[src/rtl/alu_pkg.sv]
// Shared ALU definitions: default datapath width and the multiplier FSM state type.
package alu_pkg;

    localparam int ALU_WIDTH = 32;

    typedef enum logic [1:0] {
        IDLE = 2'd0,
        RUN  = 2'd1,
        DONE = 2'd2
    } mul_state_e;

endpackage : alu_pkg

[src/rtl/ripple_adder.sv]
// WIDTH-bit ripple-carry adder built from gate-level full adders; no carry-out.
module ripple_adder #(
    parameter int WIDTH = 32
) (
    input  logic [WIDTH-1:0] A,
    input  logic [WIDTH-1:0] B,
    input  logic             Cin,
    output logic [WIDTH-1:0] out
);

    // carry[i] is the carry into bit i; the carry out of the MSB is discarded.
    logic [WIDTH-1:0] carry;

    assign carry[0] = Cin;

    for (genvar i = 0; i < WIDTH; i++) begin : g_bit
        assign out[i] = A[i] ^ B[i] ^ carry[i];
        if (i < WIDTH - 1) begin : g_carry
            assign carry[i+1] = (A[i] & B[i]) | (carry[i] & (A[i] ^ B[i]));
        end
    end

endmodule : ripple_adder

[src/rtl/seq_multiplier.sv]
// Shift-add multiplier producing the low WIDTH bits of A*B in WIDTH cycles,
// accumulating through the shared ripple adder.
module seq_multiplier
    import alu_pkg::*;
#(
    parameter int WIDTH = ALU_WIDTH,
    parameter int CNT_W = 6
) (
    input  logic             clk,
    input  logic             reset,
    input  logic             start,
    input  logic [WIDTH-1:0] A,
    input  logic [WIDTH-1:0] B,
    output logic             busy,
    output logic             done,
    output logic [WIDTH-1:0] product
);

    localparam logic [CNT_W-1:0] LAST_ITER = CNT_W'(WIDTH - 1);

    mul_state_e       state_q,   state_d;
    logic [WIDTH-1:0] acc_q,     acc_d;
    logic [WIDTH-1:0] mcand_q,   mcand_d;
    logic [WIDTH-1:0] mplier_q,  mplier_d;
    logic [CNT_W-1:0] count_q,   count_d;
    logic [WIDTH-1:0] product_q, product_d;

    logic [WIDTH-1:0] addend;
    logic [WIDTH-1:0] sum;

    // Gate-level increment so the only arithmetic in this block is the adder.
    function automatic logic [CNT_W-1:0] incr(input logic [CNT_W-1:0] v);
        logic [CNT_W-1:0] res;
        logic             carry;
        res   = '0;
        carry = 1'b1;
        for (int i = 0; i < CNT_W; i++) begin
            res[i] = v[i] ^ carry;
            carry  = v[i] & carry;
        end
        return res;
    endfunction

    assign addend = mplier_q[0] ? mcand_q : '0;

    ripple_adder #(.WIDTH(WIDTH)) u_adder (
        .A   (acc_q),
        .B   (addend),
        .Cin (1'b0),
        .out (sum)
    );

    always_comb begin
        // NOTE: every next-state signal gets a default first so no path through the case infers a latch.
        state_d   = state_q;
        acc_d     = acc_q;
        mcand_d   = mcand_q;
        mplier_d  = mplier_q;
        count_d   = count_q;
        product_d = product_q;

        case (state_q)
            IDLE, DONE: begin
                state_d = IDLE;
                if (start) begin
                    state_d  = RUN;
                    acc_d    = '0;
                    mcand_d  = A;
                    mplier_d = B;
                    count_d  = '0;
                end
            end
            RUN: begin
                acc_d    = sum;
                mcand_d  = {mcand_q[WIDTH-2:0], 1'b0};
                mplier_d = {1'b0, mplier_q[WIDTH-1:1]};
                count_d  = incr(count_q);
                if (count_q == LAST_ITER) begin
                    state_d   = DONE;
                    product_d = sum;
                end
            end
            default: state_d = IDLE;
        endcase
    end

    always_ff @(posedge clk) begin
        // NOTE: sequential state uses non-blocking assignments so all registers see pre-edge values.
        if (reset) begin
            state_q   <= IDLE;
            acc_q     <= '0;
            mcand_q   <= '0;
            mplier_q  <= '0;
            count_q   <= '0;
            product_q <= '0;
        end else begin
            state_q   <= state_d;
            acc_q     <= acc_d;
            mcand_q   <= mcand_d;
            mplier_q  <= mplier_d;
            count_q   <= count_d;
            product_q <= product_d;
        end
    end

    assign busy    = (state_q == RUN);
    assign done    = (state_q == DONE);
    assign product = product_q;

endmodule : seq_multiplier

[config.mk]
export PLATFORM = ihp-sg13g2
export DESIGN_NAME = seq_multiplier
export DESIGN_NICKNAME = d
export VERILOG_FILES = /design/src/rtl/alu_pkg.sv /design/src/rtl/ripple_adder.sv /design/src/rtl/seq_multiplier.sv
export SDC_FILE = /design/constraint.sdc
export NUM_CORES = 1
export LEC_CHECK = 0
export BUFFER_PORTS_ARGS = -buffer_cell sg13g2_buf_2
export CORE_MARGIN = 20
export CORE_UTILIZATION = 60
export CTS_CLUSTER_SIZE = 4
export DETAILED_ROUTE_END_ITERATION = 8
export HOLD_SLACK_MARGIN = 0.03
export PLACE_DENSITY = 0.87
export SLEW_MARGIN = 0
export SYNTH_ARGS = -nofsm -noshare
export SYNTH_HDL_FRONTEND = slang
export SYNTH_SLANG_ARGS = --single-unit
[constraint.sdc]
create_clock -name clk -period 3.6 [get_ports clk]
set_input_delay 0.18 -clock clk [delete_from_list [all_inputs] [get_ports clk]]
set_output_delay 0.18 -clock clk [all_outputs]
set_load 0.01 [all_outputs]
# --- After elaboration in Yosys (flattened, before gate mapping) ---
# Index checks and enable logic that the tools add are counted.
word_totals:
  regBits: 136
  latch_bits: 0
  ram_bits: 0
  mem_bits_ro: 0
  inputBits: 67
  out_inout_bits: 34
  elab_cells: 192
  n_memories: 0
op_classes:
  add_sub_neg: 0
  n_mul: 0
  n_div: 0
  n_lt_le_gt_ge: 0
  n_eq_ne: 5
  shift: 0
  n_mux: 12
  bitwise_logic: 164
  reduce_logical: 5
op_table:
  columns: ["cell", "count"]
  rows:
  - ["$pmux 32 s2", 3]
  - ["$mux 32", 4]
  - ["$xor 1x1->1", 68]
  - ["$and 1x1->1", 65]
  - ["$or 1x1->1", 30]
  - ["$pmux 6 s2", 1]
  - ["$eq 6x5->1 const B", 1]
  - ["$mux 6", 1]
  - ["$pmux 2 s2", 1]
  - ["$reduce_and 2->1", 2]
  - ["$eq 2x1->1 const B", 1]
  - ["$eq 2x2->1 const B", 1]
  - ["$logic_not 2->1", 1]
  - ["$mux 2", 1]
  - ["$ne 2x1->1 const B", 1]
  - ["$ne 2x2->1 const B", 1]
  - ["$reduce_bool 2->1", 1]
  - ["$reduce_or 2->1", 1]
  - ["$mux 1", 1]
  - ["$not 1->1", 1]

# --- Logic depth before layout (Yosys ltp) ---
# Gate-level depths: netlist (run 1).
depth:
  depth_word: 64
  ltp_mapped: 21
  ltp_nobuf: 18

# --- Hierarchy ---
# Synthesis (run 1) repeated with hierarchy kept, for this count alone.
unflattened:
  cells_unflattened: 928
  hier_area_um2: 15155.9
modules_own_cells:
  columns: ["mod", "n_inst", "cells_each", "area_each_um2", "seq_area_each_um2"]
  rows:
  - ["seq_multiplier", 1, 674, 12474.5, 6662.5]
  - ["ripple_adder", 1, 254, 2681.5, 0.0]

# --- Worst setup path before layout (run 1) ---
# No wires, ideal clock.
synth_path:
  kind: "register -> register"
  from: "register mplier_q[0]"
  to: "register product_q[31] (netlist: product[31])"
  setup_ps: 138
  arrival_time_ps: 2600
  required_time_ps: 3462
  setup_slack_ps: 862
  stages_incl_launch_ff: 21
  path_buffers: 2
  period_less_slack_ps: 2738
  path_cell_list: "dfrbpq_1 -> buf_2 -> buf_4 -> nand2_1 -> xnor2_1 -> and4_1 -> a21o_1 -> a221oi_1 -> nand3b_1 -> nand2_2 -> a22oi_1 -> a22oi_1 -> nor4_1 -> nor4_2 -> o21ai_1 -> a21oi_2 -> o21ai_1 -> a21oi_2 -> a22oi_1 -> mux2_1 -> a221oi_1"
synth_via:
  elab_chain_cells: 63
  word_cells_on_any_way: 124
  classes_between: "mux (1); bitwise (123)"
synth_rtl:
  columns: ["element", "line_no", "text"]
  rows:
  - ["start, declared", "seq_multiplier.sv:24", "logic [WIDTH-1:0] mplier_q, mplier_d;"]
  - ["start signal, assigned", "seq_multiplier.sv:100", "mplier_q <= mplier_d;"]
  - ["$mux 32 *", "seq_multiplier.sv:44", "assign addend = mplier_q[0] ? mcand_q : '0;"]
  - ["$and 1x1->1 / $xor 1x1->1 (equally long branches)", "ripple_adder.sv:19", "assign carry[i+1] = (A[i] & B[i]) | (carry[i] & (A[i] ^ B[i]));"]
  - ["$and 1x1->1", "ripple_adder.sv:19", null]
  - ["$or 1x1->1", "ripple_adder.sv:19", null]
  - ["$and 1x1->1", "ripple_adder.sv:19", null]
  - ["$or 1x1->1", "ripple_adder.sv:19", null]
  - ["$and 1x1->1", "ripple_adder.sv:19", null]
  - ["$or 1x1->1", "ripple_adder.sv:19", null]
  - ["[... 47 more ...]", null, null]
  - ["$or 1x1->1", "ripple_adder.sv:19", null]
  - ["$and 1x1->1", "ripple_adder.sv:19", null]
  - ["$or 1x1->1", "ripple_adder.sv:19", null]
  - ["$and 1x1->1", "ripple_adder.sv:19", null]
  - ["$or 1x1->1", "ripple_adder.sv:19", null]
  - ["$and 1x1->1", "ripple_adder.sv:19", null]
  - ["$or 1x1->1", "ripple_adder.sv:19", null]
  - ["$xor 1x1->1 *", "ripple_adder.sv:17", "assign out[i] = A[i] ^ B[i] ^ carry[i];"]
  - ["end signal, assigned", "seq_multiplier.sv:102", "product_q <= product_d;"]
  - ["end, declared", "seq_multiplier.sv:26", "logic [WIDTH-1:0] product_q, product_d;"]
# Every way passes the cells marked *; elsewhere a longest branch is shown, timed or not.
# A chain may end at the register's enable or synchronous reset.

# --- Worst setup path in the final report (run 1) ---
# Ends and elaborated chain as after synthesis.

==> results_tabular.tex, run 1 <==
\begin{tabular}{lr}
\hline
Metric & Value \\
\hline
\multicolumn{2}{l}{\textbf{Outcome}} \\
\quad Result of the run & finished, violations left \\
\quad Violated checks & fanout limit \\
\multicolumn{2}{l}{\textbf{Power}} \\
\quad Clk network pwr share & a little over two fifths \\
\quad Combinational share of power & under 10\% \\
\quad Cell-internal power & 0.003618 W \\
\quad Share of total power consumed by net switching & a little under a fifth \\
\quad Leakage & 491.3 nW \\
\quad Portion of total power attributed to sequential cells & a little under 50\% \\
\quad Switching power of the nets & between 0.0008 and 0.0009 W \\
\quad IR Drop Worst-Case VDD & between 8 and 9 mV \\
\quad Cell area power density & approximately 230 nW/um\^{}2 \\
\multicolumn{2}{l}{\textbf{STA}} \\
\quad Maximum clock frequency & 0.3070 GHz \\
\quad Final setup violation count & 0 \\
\quad Unrepaired setup endpoints after global routing & no \\
\quad Max-slew violation count & 0 \\
\quad Post-route clock skew & 0.006742 ns \\
\quad Final Critical Period & about 3.3 ns \\
\quad Count of final hold-check violations & 0 \\
\quad Share of the clock period used by the worst path after layout & 90.48\% \\
\quad Max-fanout violation count & 1 \\
\quad Max-slew headroom at the worst pin & between 80\% and 90\% \\
\quad Final setup TNS & 0 ns \\
\quad Worst-margin pin slew & approximately 0.46 ns \\
\multicolumn{2}{l}{\textbf{Final layout}} \\
\quad Count of nets after finishing & approximately 1400 \\
\quad Cell Count, Final, Fillers Out & roughly 1400 \\
\quad Share of layout cells above drive strength 1 & between 10\% and 20\% \\
\quad Number of inserted diodes & 0 \\
\quad Area growth, synth to finish & 21.38\% \\
\quad Number of filler cells placed in the layout & about 1100 \\
\multicolumn{2}{l}{\textbf{Synthesis}} \\
\quad Area of the mapped netlist & 15570 um\^{}2 \\
\quad Ranking of synthesized cells by instance count & 228 x nor2\_1, 136 x dfrbpq\_1, 104 x buf\_1 \\
\quad Cells taking the most area after synthesis & dfrbpq\_1 43\%, nor2\_1 11\%, mux2\_1 7.1\%, buf\_1 4.8\%, nor3\_1 4.8\% \\
\quad Sequential share of the synthesized area & 42.79\% \\
\quad Main synth FF type & dfrbpq\_1 \\
\quad Number of cells produced by synthesis & approximately 1100 \\
\quad Most common cell in the synthesized netlist & nor2\_1 \\
\quad Share of the synthesized area in the top cell type & around 43\% \\
\quad Synth warnings & 1 \\
\quad Count of different cell masters after synthesis & 34 \\
\quad Mean instance size in the synthesized netlist & between 10 and 15 um\^{}2 \\
\quad Cell type with the highest aggregate area in the netlist & dfrbpq\_1 \\
\quad Register bit total from synthesis & 136 \\
\multicolumn{2}{l}{\textbf{Route}} \\
\quad Average via count per standard cell & 5.822 \\
\quad Post-detailed-route DRC marker count & 0 \\
\quad Drt first pass iters & 5 \\
\quad Routed Wire Length & $\sim$32000 um \\
\quad Remaining number of nets flagged by the antenna check after routing & 0 \\
\quad Iter 0 DRT Violations & 489 \\
\quad Routed length per placed instance & 23.45 um \\
\quad Detailed-route via count & about 7900 \\
\multicolumn{2}{l}{\textbf{Die}} \\
\quad Die extent in y & 201.1 um \\
\quad Die width & slightly above 200 um \\
\quad Number of top-level pins & around 100 \\
\quad Tap Count & 0 \\
\quad Initial standard-cell utilization of the core & a little over three fifths \\
\quad Std cell rows & 41 \\
\quad Core Area & roughly 25000 um\^{}2 \\
\quad Die area & about 40000 um\^{}2 \\
\multicolumn{2}{l}{\textbf{Global routing}} \\
\quad Vias in the first global route & roughly 8000 \\
\quad Wire length of the first global-routing pass & 50580 um \\
\quad Final global-route overflow total & 0 \\
\quad Pin count of the biggest net entering global routing & 17 \\
\quad Total routing resource utilization after global routing & 10.61\% \\
\quad Number of antenna violations at the first check in global routing & 0 \\
\multicolumn{2}{l}{\textbf{Worst setup path}} \\
\quad Crit path arrival time & approximately 3.5 ns \\
\quad CP required & 3.83 ns \\
\quad Setup CP Type & register to register \\
\quad Setup crit start kind & register \\
\quad Critical path endpoint category & register \\
\quad Crit-path max FO & 8 \\
\multicolumn{2}{l}{\textbf{Placed design}} \\
\quad Placed cell count & approximately 1300 \\
\quad Count of input and output buffers & 100 \\
\quad Placed wire-length estimate after detailed placement & 23520 um \\
\quad Global placer's final weighted congestion & 0.5311 \\
\multicolumn{2}{l}{\textbf{Run}} \\
\quad Max-cap violations & 0 \\
\multicolumn{2}{l}{\textbf{Clock network}} \\
\quad Clk buf depth & 3 \\
\quad Root cell of the clock tree & buf\_8 \\
\quad H-Tree Depth & 5 \\
\quad Clock slew at the register clock pins of the worst setup and hold paths & about 0.030 ns \\
\quad Number of clock sinks seen by CTS & $\sim$140 \\
\quad Number of buffers added by the clock tree synthesis step & approximately 50 \\
\quad Clk Latency, worst-skew pair & 0.37 ns \\
\quad CTS tree & built \\
\quad Cells resized by post-CTS repair & 0 \\
\multicolumn{2}{l}{\textbf{Worst hold path}} \\
\quad Type of the tightest min-delay check & input pin to register \\
\hline
\end{tabular}
-- flip-flops by register name, summed over array words and instances (netlist names) --
register and flops:
mcand_q 32, count_q 6, state_q 2, product 32
acc_q 32, mplier_q 32
-- cell families after synthesis --
family / Yosys count / share of synthesized area (%)
other: 1 / 0.04661
buffers and inverters: 137 / 6.304
xor gates and xnor gates: 54 / 5.034
muxes: 61 / 7.109
and+or+nand+nor: 478 / 24.94
AOI/OAI and AO/OA: 214 / 13.78
DFF: 136 / 42.79
-- per-stage QoR --
stage          total power, W  util, %  setup slack, ns  hold WS [ns]  instance area [um^2]
4_1_cts              0.004440    75.75           0.2784       0.06810                 18880
3_3_place_gp         0.002542    69.34           0.4953        0.2850                 17280
6_report             0.004439    75.84           0.3429       0.09157                 18900
5_1_grt              0.004574    75.84          0.08592       0.07523                 18900
2_1_floorplan        0.002459        -           0.8615        0.2821                 16550
3_5_place_dp         0.002558    69.34           0.3287        0.2877                 17280
-- path summary, 6_finish.rpt --
path,start,slack [ns],cells past startpoint,endpoint
worst max-delay path,mplier_q[0],0.34,20,product[31]
worst max register to register,mplier_q[0],0.34,20,product[31]
worst min register to register,product[7],0.29,2,product[7]
worst min-delay path,A[20],0.09,5,mcand_q[20]
-- placed cells by master (no fill, tap or decap), types with 33 or more instances in the layout --
cell,count
nor2_1,228
dfrbpq_1,136
tiehi,136
buf_2,101
buf_1,96
nor3_1,82
nand2_1,76
a21oi_1,74
o21ai_1,70
mux2_1,61
a22oi_1,39
xnor2_1,33
buf_8,33
-- power by group through the flow --
stage | Clock (W) | Sequential, W | Combinational [W]
floorplan | 0 | 0.00217 | 0.000288
global placement | 0 | 0.00221 | 0.000336
detailed placement | 0 | 0.00221 | 0.000348
CTS | 0.00189 | 0.00220 | 0.000355
global route | 0.00197 | 0.00220 | 0.000402
finish | 0.00188 | 0.00220 | 0.000363
-- critical path, cell delays in order, from the launching register on --
cell and delay (ns):
dfrbpq_1 0.24, buf_1 0.18, nand2_1 0.11, xnor2_1 0.15, and4_1 0.14, a21o_1 0.14, a221oi_1 0.16, nand3b_1 0.13
a21oi_1 0.11, o21ai_1 0.17, a22oi_1 0.19, nor4_1 0.23, nor4_2 0.10, o21ai_1 0.10, buf_2 0.12, a21oi_2 0.09
o21ai_1 0.18, a21oi_2 0.11, a22oi_1 0.16, mux2_1 0.20, a221oi_1 0.11
-- area by class of cell --
class	count	area (um^2)	area share, %
multi-input combinational	807	7920	41.90
tie	136	987.0	5.222
clock buffer	49	1504	7.958
clock inverter	8	43.55	0.2304
timing repair buffer	200	1662	8.793
inverter	22	121.6	0.6432
sequential	136	6662	35.25
-- timing repair --
action	in CTS	in global routing
setup buffers	0	3
hold buffers	3	0
endpoints found under the setup margin	0	1
endpoints found under the hold margin	2	0
-- metal layers --
| layer | track usage, % | vias to the layer above | routed length, um | share of wire [%] |
|---|---|---|---|---|
| Metal1 | - | 4155 | - | - |
| Metal2 | 27.85 | 3545 | 17750 | 56 |
| Metal3 | 15.59 | 206 | 12920 | 41 |
| Metal4 | 0.3979 | 0 | 1175 | 3.7 |
| Metal5 | 0 | - | 0 | 0 |
Power figures use the tool's default switching activity.
==> inputs of run 2 (changes only) <==
--- a/config.mk
+++ b/config.mk
@@ -5,7 +5,7 @@
 export SDC_FILE = /design/constraint.sdc
 export NUM_CORES = 1
 export LEC_CHECK = 0
-export BUFFER_PORTS_ARGS = -buffer_cell sg13g2_buf_2
+export BUFFER_PORTS_ARGS = -buffer_cell sg13g2_buf_4
 export CORE_MARGIN = 20
 export CORE_UTILIZATION = 60
 export CTS_CLUSTER_SIZE = 4
==> run 2 against run 1 <==
The flow still finishes with violations (fanout limit). Clock skew is essentially flat. Critical path depth is the same. Clock power is essentially flat. Design area grew 2.8%. Sequential power is essentially flat. Via count grew 0.30%. Utilization grew 2.1 points. Flip-flop and latch count is the same. Setup slack lost 0.059 ns. Sequential share of layout area shrank 0.95 points. Maximum frequency shrank 1.8%. Register-to-register slack lost 0.06 ns. Largest cell class unchanged. Highest routed layer is now Metal5.
==> results_tabular.tex, run 2 (same netlist as run 1, synthesis figures left out) <==
\begin{tabular}{lr}
\hline
Metric & Value \\
\hline
\multicolumn{2}{l}{\textbf{Route}} \\
\quad Post-detailed-route DRC marker count & 0 (unchanged) \\
\quad Drt first pass iters & 4 (-1) \\
\quad Iter 0 DRT Violations & 410 (-16\%) \\
\quad Remaining number of nets flagged by the antenna check after routing & 0 (unchanged) \\
\quad Uppermost metal layer occupied by signal nets & Metal5 \\
\quad Average via count per standard cell & 5.852 (+0.53\%) \\
\quad Sum of routed wire segments on Metal2 & 17450 um (-1.7\%) \\
\quad Routed wire length on Metal3 & 12900 um (-0.12\%) \\
\quad Detailed-route via count & 7930 (+0.30\%) \\
\quad Routed Wire Length & 31670 um (-0.56\%) \\
\quad Metal4 routed wirelength & 1293 um (+10\%) \\
\quad Routed length per placed instance & 23.37 um (-0.34\%) \\
\multicolumn{2}{l}{\textbf{Worst setup path}} \\
\quad First element of the critical path & mplier\_q[0] \\
\quad Setup CP Type & register to register \\
\quad Reg-to-reg critical path startpoint & mplier\_q[0] \\
\quad R2R setup slack & 0.28 ns (-0.06 ns) \\
\quad Crit path arrival time & 3.55 ns (+0.06 ns) \\
\quad Setup crit start kind & register \\
\quad CP required & 3.83 ns (about the same) \\
\quad Worst r2r path cells & 20 (unchanged) \\
\quad Crit-path max FO & 8 (unchanged) \\
\quad Critical path endpoint category & register \\
\quad End of the worst register-to-register path & product[31] \\
\multicolumn{2}{l}{\textbf{Final layout}} \\
\quad Post-route design area & 19430 um\^{}2 (+2.8\%) \\
\quad Commonest non-fill, non-tap cell in the layout & nor2\_1 \\
\quad Count of nets after finishing & 1416 (-0.21\%) \\
\quad Number of inserted diodes & 0 (unchanged) \\
\quad Commonest cells after routing, fill and taps aside & 228 x nor2\_1, 136 x dfrbpq\_1, 136 x tiehi \\
\quad Number of filler cells placed in the layout & 1055 (-5.0\%) \\
\quad Share of layout cells above drive strength 1 & 11.59\% (+0.099 points) \\
\quad Area growth, synth to finish & 24.75\% \\
\multicolumn{2}{l}{\textbf{STA}} \\
\quad Post-route clock skew & 0.006631 ns (-0.0001103 ns) \\
\quad Worst-margin pin slew & 0.5266 ns (+0.06809 ns) \\
\quad Count of final hold-check violations & 0 (unchanged) \\
\quad Final setup violation count & 0 (unchanged) \\
\quad Max-slew headroom at the worst pin & 79.00\% (-2.7 points) \\
\quad Max-slew violation count & 0 (unchanged) \\
\quad Final Critical Period & 3.316 ns (+0.05931 ns) \\
\quad Smallest setup slack after layout & 0.2836 ns (-0.05931 ns) \\
\quad Unrepaired setup endpoints after global routing & no \\
\quad Maximum clock frequency & 0.3015 GHz (-1.8\%) \\
\quad Max-fanout violation count & 1 (unchanged) \\
\quad Share of the clock period used by the worst path after layout & 92.12\% (+1.6 points) \\
\quad Final setup TNS & 0 ns (unchanged) \\
\multicolumn{2}{l}{\textbf{Worst hold path}} \\
\quad Endpoint of the worst hold path & mcand\_q[25] \\
\quad Type of the tightest min-delay check & input pin to register \\
\quad Launch point of the worst hold path & A[25] \\
\quad Cells on Worst Hold Path & 5 (unchanged) \\
\multicolumn{2}{l}{\textbf{Clock network}} \\
\quad H-Tree Depth & 5 (unchanged) \\
\quad Post-CTS Repair Setup Buffers & 0 (unchanged) \\
\quad Number of buffers added by the clock tree synthesis step & 49 (unchanged) \\
\quad Cells resized by post-CTS repair & 0 (unchanged) \\
\quad Clock slew at the register clock pins of the worst setup and hold paths & 0.03 ns (about the same) \\
\quad Number of clock sinks seen by CTS & 136 (unchanged) \\
\quad Root cell of the clock tree & buf\_8 \\
\quad Clk Latency, worst-skew pair & 0.37 ns (about the same) \\
\quad Count of hold buffers inserted by post-cts repair & 3 (unchanged) \\
\quad Clk buf depth & 3 (unchanged) \\
\quad CTS tree & built \\
\multicolumn{2}{l}{\textbf{Global routing}} \\
\quad Final global-route overflow total & 0 (unchanged) \\
\quad Number of antenna violations at the first check in global routing & 0 (unchanged) \\
\quad Total routing resource utilization after global routing & 10.56\% (-0.054 points) \\
\quad Wire length of the first global-routing pass & 50230 um (-0.68\%) \\
\quad Vias in the first global route & 7759 (-2.1\%) \\
\quad Pin count of the biggest net entering global routing & 17 (unchanged) \\
\multicolumn{2}{l}{\textbf{Outcome}} \\
\quad Result of the run & finished, violations left \\
\quad Violated checks & fanout limit \\
\multicolumn{2}{l}{\textbf{Die}} \\
\quad Core Area & 24920 um\^{}2 (unchanged) \\
\quad Die extent in y & 201.1 um (unchanged) \\
\quad Std cell rows & 41 (unchanged) \\
\quad Number of top-level pins & 101 (unchanged) \\
\quad Die width & 201.1 um (unchanged) \\
\quad Tap Count & 0 (unchanged) \\
\quad Die area & 40440 um\^{}2 (unchanged) \\
\quad Initial standard-cell utilization of the core & 62.48\% (unchanged) \\
\multicolumn{2}{l}{\textbf{Power}} \\
\quad IR Drop Worst-Case VDD & 4.784 mV (-42\%) \\
\quad Cell area power density & 229.8 nW/um\^{}2 (-2.2\%) \\
\quad Leakage & 483.3 nW (-1.6\%) \\
\quad Total power consumption of the routed design & 0.004464 W (+0.54\%) \\
\multicolumn{2}{l}{\textbf{Placed design}} \\
\quad Global placer's final weighted congestion & 0.5292 (-0.36\%) \\
\quad Placed wire-length estimate after detailed placement & 23670 um (+0.62\%) \\
\quad Count of input and output buffers & 100 (unchanged) \\
\quad Pre-CTS setup slack & 0.3111 ns (-0.01763 ns) \\
\quad DP Area & 17830 um\^{}2 (+3.2\%) \\
\multicolumn{2}{l}{\textbf{Run}} \\
\quad Max-cap violations & 0 (unchanged) \\
\hline
\end{tabular}
[run 2: changes by cell type in the layout (fill, tap and decap cells not counted)]
cell   delta
buf_1     -4
buf_2    -99
buf_4   +100
[run 2: layout make-up]
| cell class | instances | area [um^2] | share of cell area (%) |
|---|---|---|---|
| Multi-Input combinational cell | 807 | 7920 | 40.77 |
| Clock inverter | 8 | 43.55 | 0.2242 |
| Sequential cell | 136 | 6662 | 34.30 |
| Timing Repair Buffer | 197 | 2186 | 11.26 |
| Inverter | 22 | 121.6 | 0.6258 |
| Clock buffer | 49 | 1504 | 7.743 |
| Tie cell | 136 | 987.0 | 5.081 |
[run 2: worst max-delay path, stage by stage, from the launching register on]
cell      delay [ns]
dfrbpq_1        0.23
buf_2           0.14
buf_2           0.13
a21o_1          0.14
a221oi_1        0.14
a21oi_1         0.14
a21oi_1         0.10
a22oi_1         0.08
nor2b_1         0.10
a21oi_1         0.13
o21ai_1         0.17
a22oi_1         0.19
nor4_1          0.25
nor4_2          0.09
o21ai_1         0.22
a21oi_2         0.14
o21ai_1         0.19
a21oi_2         0.11
a22oi_1         0.17
mux2_1          0.20
a221oi_1        0.11
[run 2: per-stage QoR]
step | instances | hold WS (ns) | utilization (%)
after floorplan | 1216 | 0.2821 | -
after global placement | 1295 | 0.2841 | 71.54
after detailed placement | 1295 | 0.2923 | 71.54
after CTS | 1355 | 0.04630 | 77.95
after global routing | 1355 | 0.05952 | 77.95
final | 1355 | 0.07060 | 77.95
[run 2: how the worst max path moves through the flow]
| stage | end | slack, ns | cells past startpoint |
|---|---|---|---|
| 2_1_floorplan | product[31] | 0.86 | 20 |
| 3_3_place_gp | product[31] | 0.50 | 20 |
| 3_5_place_dp | product[31] | 0.31 | 20 |
| 4_1_cts | product[31] | 0.31 | 20 |
| 5_1_grt | product[31] | 0.02 | 20 |
| 6_report | product[31] | 0.28 | 20 |
[run 2: per-layer routing]
metal / up-vias / global-route usage [%]
Metal4: 6 / 0.1879
Metal5: - / 0
Metal3: 227 / 15.46
Metal2: 3542 / 27.99
Metal1: 4155 / -
[run 2: power breakdown]
group          switching [W]  total [W]  internal (W)
logic               0.000205   0.000376      0.000171
clock network       0.000569    0.00189       0.00132
registers          0.0000549    0.00220       0.00214
total               0.000829    0.00446       0.00363
==> inputs of run 3 (changes only) <==
--- a/config.mk
+++ b/config.mk
@@ -5,13 +5,14 @@
 export SDC_FILE = /design/constraint.sdc
 export NUM_CORES = 1
 export LEC_CHECK = 0
+export ABC_AREA = 1
 export BUFFER_PORTS_ARGS = -buffer_cell sg13g2_buf_4
 export CORE_MARGIN = 20
-export CORE_UTILIZATION = 60
+export CORE_UTILIZATION = 58
 export CTS_CLUSTER_SIZE = 4
 export DETAILED_ROUTE_END_ITERATION = 8
 export HOLD_SLACK_MARGIN = 0.03
-export PLACE_DENSITY = 0.87
+export PLACE_DENSITY = 0.86
 export SLEW_MARGIN = 0
 export SYNTH_ARGS = -nofsm -noshare
 export SYNTH_HDL_FRONTEND = slang
==> run 3 against run 2 <==
The run still ends with fanout limit unresolved. Clock skew increased by 0.0044 ns. Area after synthesis decreased by 14%. Setup slack got worse by 0.25 ns. Hold slack got worse by 0.014 ns. Routed wire length decreased by 15%.
==> results_tabular.tex, run 3 <==
\begin{tabular}{lr}
\hline
Metric & Value \\
\hline
\multicolumn{2}{l}{\textbf{Die}} \\
\quad Tap Count & 0 (unchanged) \\
\quad Die width & 192.3 um (-4.4\%) \\
\quad Number of top-level pins & 101 (unchanged) \\
\quad Initial standard-cell utilization of the core & 60.00\% (-2.5 points) \\
\quad Std cell rows & 39 (-4.9\%) \\
\quad Core Area & 22430 um\^{}2 (-10\%) \\
\quad Die area & 36990 um\^{}2 (-8.5\%) \\
\quad Die extent in y & 192.3 um (-4.4\%) \\
\multicolumn{2}{l}{\textbf{Power}} \\
\quad Switching power of the nets & 0.0007928 W (-4.4\%) \\
\quad Cell-internal power & 0.003591 W (-1.2\%) \\
\quad Cell area power density & 249.3 nW/um\^{}2 (+8.5\%) \\
\quad Clk network pwr share & 42.9\% (+0.5 points) \\
\quad Portion of total power attributed to sequential cells & 50.1\% (+0.9 points) \\
\quad Combinational share of power & 7.0\% (-1.4 points) \\
\quad IR Drop Worst-Case VDD & 5.191 mV (+8.5\%) \\
\quad Leakage & 430.6 nW (-11\%) \\
\quad Share of total power consumed by net switching & 18.08\% (-0.50 points) \\
\multicolumn{2}{l}{\textbf{Synthesis}} \\
\quad Ranking of synthesized cells by instance count & 136 x dfrbpq\_1, 126 x nor3\_1, 95 x o21ai\_1 \\
\quad Mean instance size in the synthesized netlist & 15.47 um\^{}2 (+7.4\%) \\
\quad Number of cells produced by synthesis & 870 (-20\%) \\
\quad Share of the synthesized area in the top cell type & 49.50\% (+6.7 points) \\
\quad Count of different cell masters after synthesis & 21 (-38\%) \\
\quad Cells taking the most area after synthesis & dfrbpq\_1 50\%, nor3\_1 8.5\%, o21ai\_1 6.4\%, a21oi\_1 6.1\%, nand2\_2 4.7\% \\
\quad Main synth FF type & dfrbpq\_1 \\
\quad Most common cell in the synthesized netlist & dfrbpq\_1 \\
\quad Cell type with the highest aggregate area in the netlist & dfrbpq\_1 \\
\quad Register bit total from synthesis & 136 (unchanged) \\
\quad Synth warnings & 1 (unchanged) \\
\quad Sequential share of the synthesized area & 49.50\% (+6.7 points) \\
\quad Area of the mapped netlist & 13460 um\^{}2 (-14\%) \\
\multicolumn{2}{l}{\textbf{Outcome}} \\
\quad Violated checks & fanout limit \\
\quad Result of the run & finished, violations left \\
\multicolumn{2}{l}{\textbf{Final layout}} \\
\quad Commonest non-fill, non-tap cell in the layout & tiehi \\
\quad Commonest cells after routing, fill and taps aside & 136 x tiehi, 135 x dfrbpq\_1, 126 x nor3\_1 \\
\quad Area growth, synth to finish & 30.66\% \\
\quad Core utilization of the finished layout & 78.40\% (+0.45 points) \\
\quad Number of inserted diodes & 0 (unchanged) \\
\quad Share of layout cells above drive strength 1 & 19.74\% (+8.1 points) \\
\quad Count of nets after finishing & 1272 (-10\%) \\
\multicolumn{2}{l}{\textbf{Run}} \\
\quad Max-cap violations & 0 (unchanged) \\
\multicolumn{2}{l}{\textbf{Global routing}} \\
\quad Vias in the first global route & 6887 (-11\%) \\
\quad Final global-route overflow total & 0 (unchanged) \\
\quad Number of antenna violations at the first check in global routing & 0 (unchanged) \\
\quad Pin count of the biggest net entering global routing & 17 (unchanged) \\
\quad Wire length of the first global-routing pass & 43240 um (-14\%) \\
\quad Total routing resource utilization after global routing & 9.986\% (-0.58 points) \\
\multicolumn{2}{l}{\textbf{Worst setup path}} \\
\quad Critical path endpoint category & register \\
\quad CP most frequent cell & nand2\_2 \\
\quad Critical-path cell with the highest stage delay & dfrbpq\_2 \\
\quad Setup crit start kind & register \\
\quad Critical path's largest stage delay & 0.22 ns (-0.03 ns) \\
\quad Setup CP Type & register to register \\
\quad Crit path arrival time & 3.82 ns (+0.27 ns) \\
\quad Crit-path max FO & 7 (-1) \\
\quad CP required & 3.85 ns (+0.02 ns) \\
\multicolumn{2}{l}{\textbf{Clock network}} \\
\quad CTS tree & built \\
\quad Clock slew at the register clock pins of the worst setup and hold paths & 0.03 ns (about the same) \\
\quad Root cell of the clock tree & buf\_8 \\
\quad Clk Latency, worst-skew pair & 0.37 ns (about the same) \\
\quad H-Tree Depth & 5 (unchanged) \\
\quad Clk buf depth & 3 (unchanged) \\
\quad Number of clock sinks seen by CTS & 136 (unchanged) \\
\quad Number of buffers added by the clock tree synthesis step & 49 (unchanged) \\
\multicolumn{2}{l}{\textbf{Placed design}} \\
\quad Placed wire-length estimate after detailed placement & 19610 um (-17\%) \\
\quad Count of input and output buffers & 100 (unchanged) \\
\quad Global placer's final weighted congestion & 0.5309 (+0.32\%) \\
\multicolumn{2}{l}{\textbf{STA}} \\
\quad Share of the clock period used by the worst path after layout & 99.14\% (+7.0 points) \\
\quad Fin Hold WS & 0.05675 ns (-0.01385 ns) \\
\quad Max-slew headroom at the worst pin & 81.73\% (+2.7 points) \\
\quad Final setup violation count & 0 (unchanged) \\
\quad Count of final hold-check violations & 0 (unchanged) \\
\quad Max-fanout violation count & 1 (unchanged) \\
\quad Maximum clock frequency & 0.2802 GHz (-7.1\%) \\
\quad Post-route clock skew & 0.01102 ns (+0.004392 ns) \\
\quad Max-slew violation count & 0 (unchanged) \\
\quad Final Critical Period & 3.569 ns (+0.2526 ns) \\
\quad Worst-margin pin slew & 0.4580 ns (-0.06855 ns) \\
\quad Unrepaired setup endpoints after global routing & yes \\
\multicolumn{2}{l}{\textbf{Route}} \\
\quad Routed Wire Length & 27050 um (-15\%) \\
\quad Drt first pass iters & 5 (+1) \\
\quad Detailed-route via count & 6787 (-14\%) \\
\quad Iter 0 DRT Violations & 328 (-20\%) \\
\quad Routed length per placed instance & 22.34 um (-4.4\%) \\
\quad Post-detailed-route DRC marker count & 0 (unchanged) \\
\quad Average via count per standard cell & 5.604 (-4.2\%) \\
\quad Remaining number of nets flagged by the antenna check after routing & 0 (unchanged) \\
\multicolumn{2}{l}{\textbf{Worst hold path}} \\
\quad Type of the tightest min-delay check & input pin to register \\
\hline
\end{tabular}
==> run 3: cell types whose count changed in the layout (fill, tap and decap cells not counted), sizes merged, moves of 23 or more <==
cell and delta:
nor3 +43, mux2 -61, xnor2 -32, nor2 -154
a22oi -36, nand2 +63, nor2b +23, o21ai +25
==> run 3: layout make-up <==
class / count / area, um^2
tie: 136 / 987.0
fill: 972 / 4846
clock buffer: 49 / 1504
sequential: 136 / 6664
timing repair buffer: 211 / 2310
clock inverter: 8 / 43.55
inverter: 38 / 206.8
multi-input combinational: 633 / 5870
==> run 3: power by group through the flow <==
stage	logic, W	registers, W	clock network [W]
final	0.000307	0.00219	0.00188
after global routing	0.000344	0.00220	0.00197
after CTS	0.000301	0.00219	0.00189
after detailed placement	0.000293	0.00221	0
after global placement	0.000286	0.00221	0
after floorplan	0.000223	0.00219	0
==> run 3: path summary, 6_finish.rpt <==
check                   start          end  slack [ns]  depth (start not counted)
setup / recovery  mplier_q[0]    acc_q[31]        0.03                         62
hold / removal          A[27]  mcand_q[27]        0.06                          3
setup reg to reg  mplier_q[0]    acc_q[31]        0.03                         62
hold reg to reg    product[5]   product[5]        0.30                          2
==> run 3: worst max-delay path: cells and delay by family, from the launching register on <==
kind            cells  cell delay, ns
compound gates      2            0.25
simple gates       60            2.94
flops               1            0.22
==> run 3: repair_timing <==
item	in CTS	in global routing
hold endpoints to repair	6	1
hold buffers	3	1
pin swaps	5	4
setup buffers	10	13
setup endpoints to repair	4	9
resized for setup	3	2
==> run 3: layer usage <==
layer | vias up | global-route usage, % | wire, um
Metal5 | - | 0 | 0
Metal4 | 2 | 0.2918 | 1114
Metal2 | 3018 | 26.35 | 14810
Metal1 | 3579 | - | -
Metal3 | 188 | 14.67 | 11130
==> run 3: through the flow <==
| stage | total power (W) | setup WS [ns] | area [um^2] | setup TNS, ns | instances |
|---|---|---|---|---|---|
| global placement | 0.002491 | 0.1021 | 15780 | 0 | 1127 |
| detailed placement | 0.002501 | -0.1073 | 15780 | -0.2942 | 1127 |
| global route | 0.004516 | -0.2515 | 17590 | -1.688 | 1211 |
| finish | 0.004384 | 0.03096 | 17590 | 0 | 1211 |
| floorplan | 0.002417 | 0.2136 | 14440 | 0 | 1005 |
| CTS | 0.004389 | 0.003263 | 17460 | 0 | 1197 |
==> run 3: cell families (layout without fill, tap and decap cells) <==
kind of cell	Yosys count	after routing	share of synthesized area [%]
simple gates	410	410	27.04
compound gates	190	190	12.93
flops	136	136	49.50
buf+inv	100	306	6.916
xor+xnor	33	33	3.559
other cells	1	136	0.05392
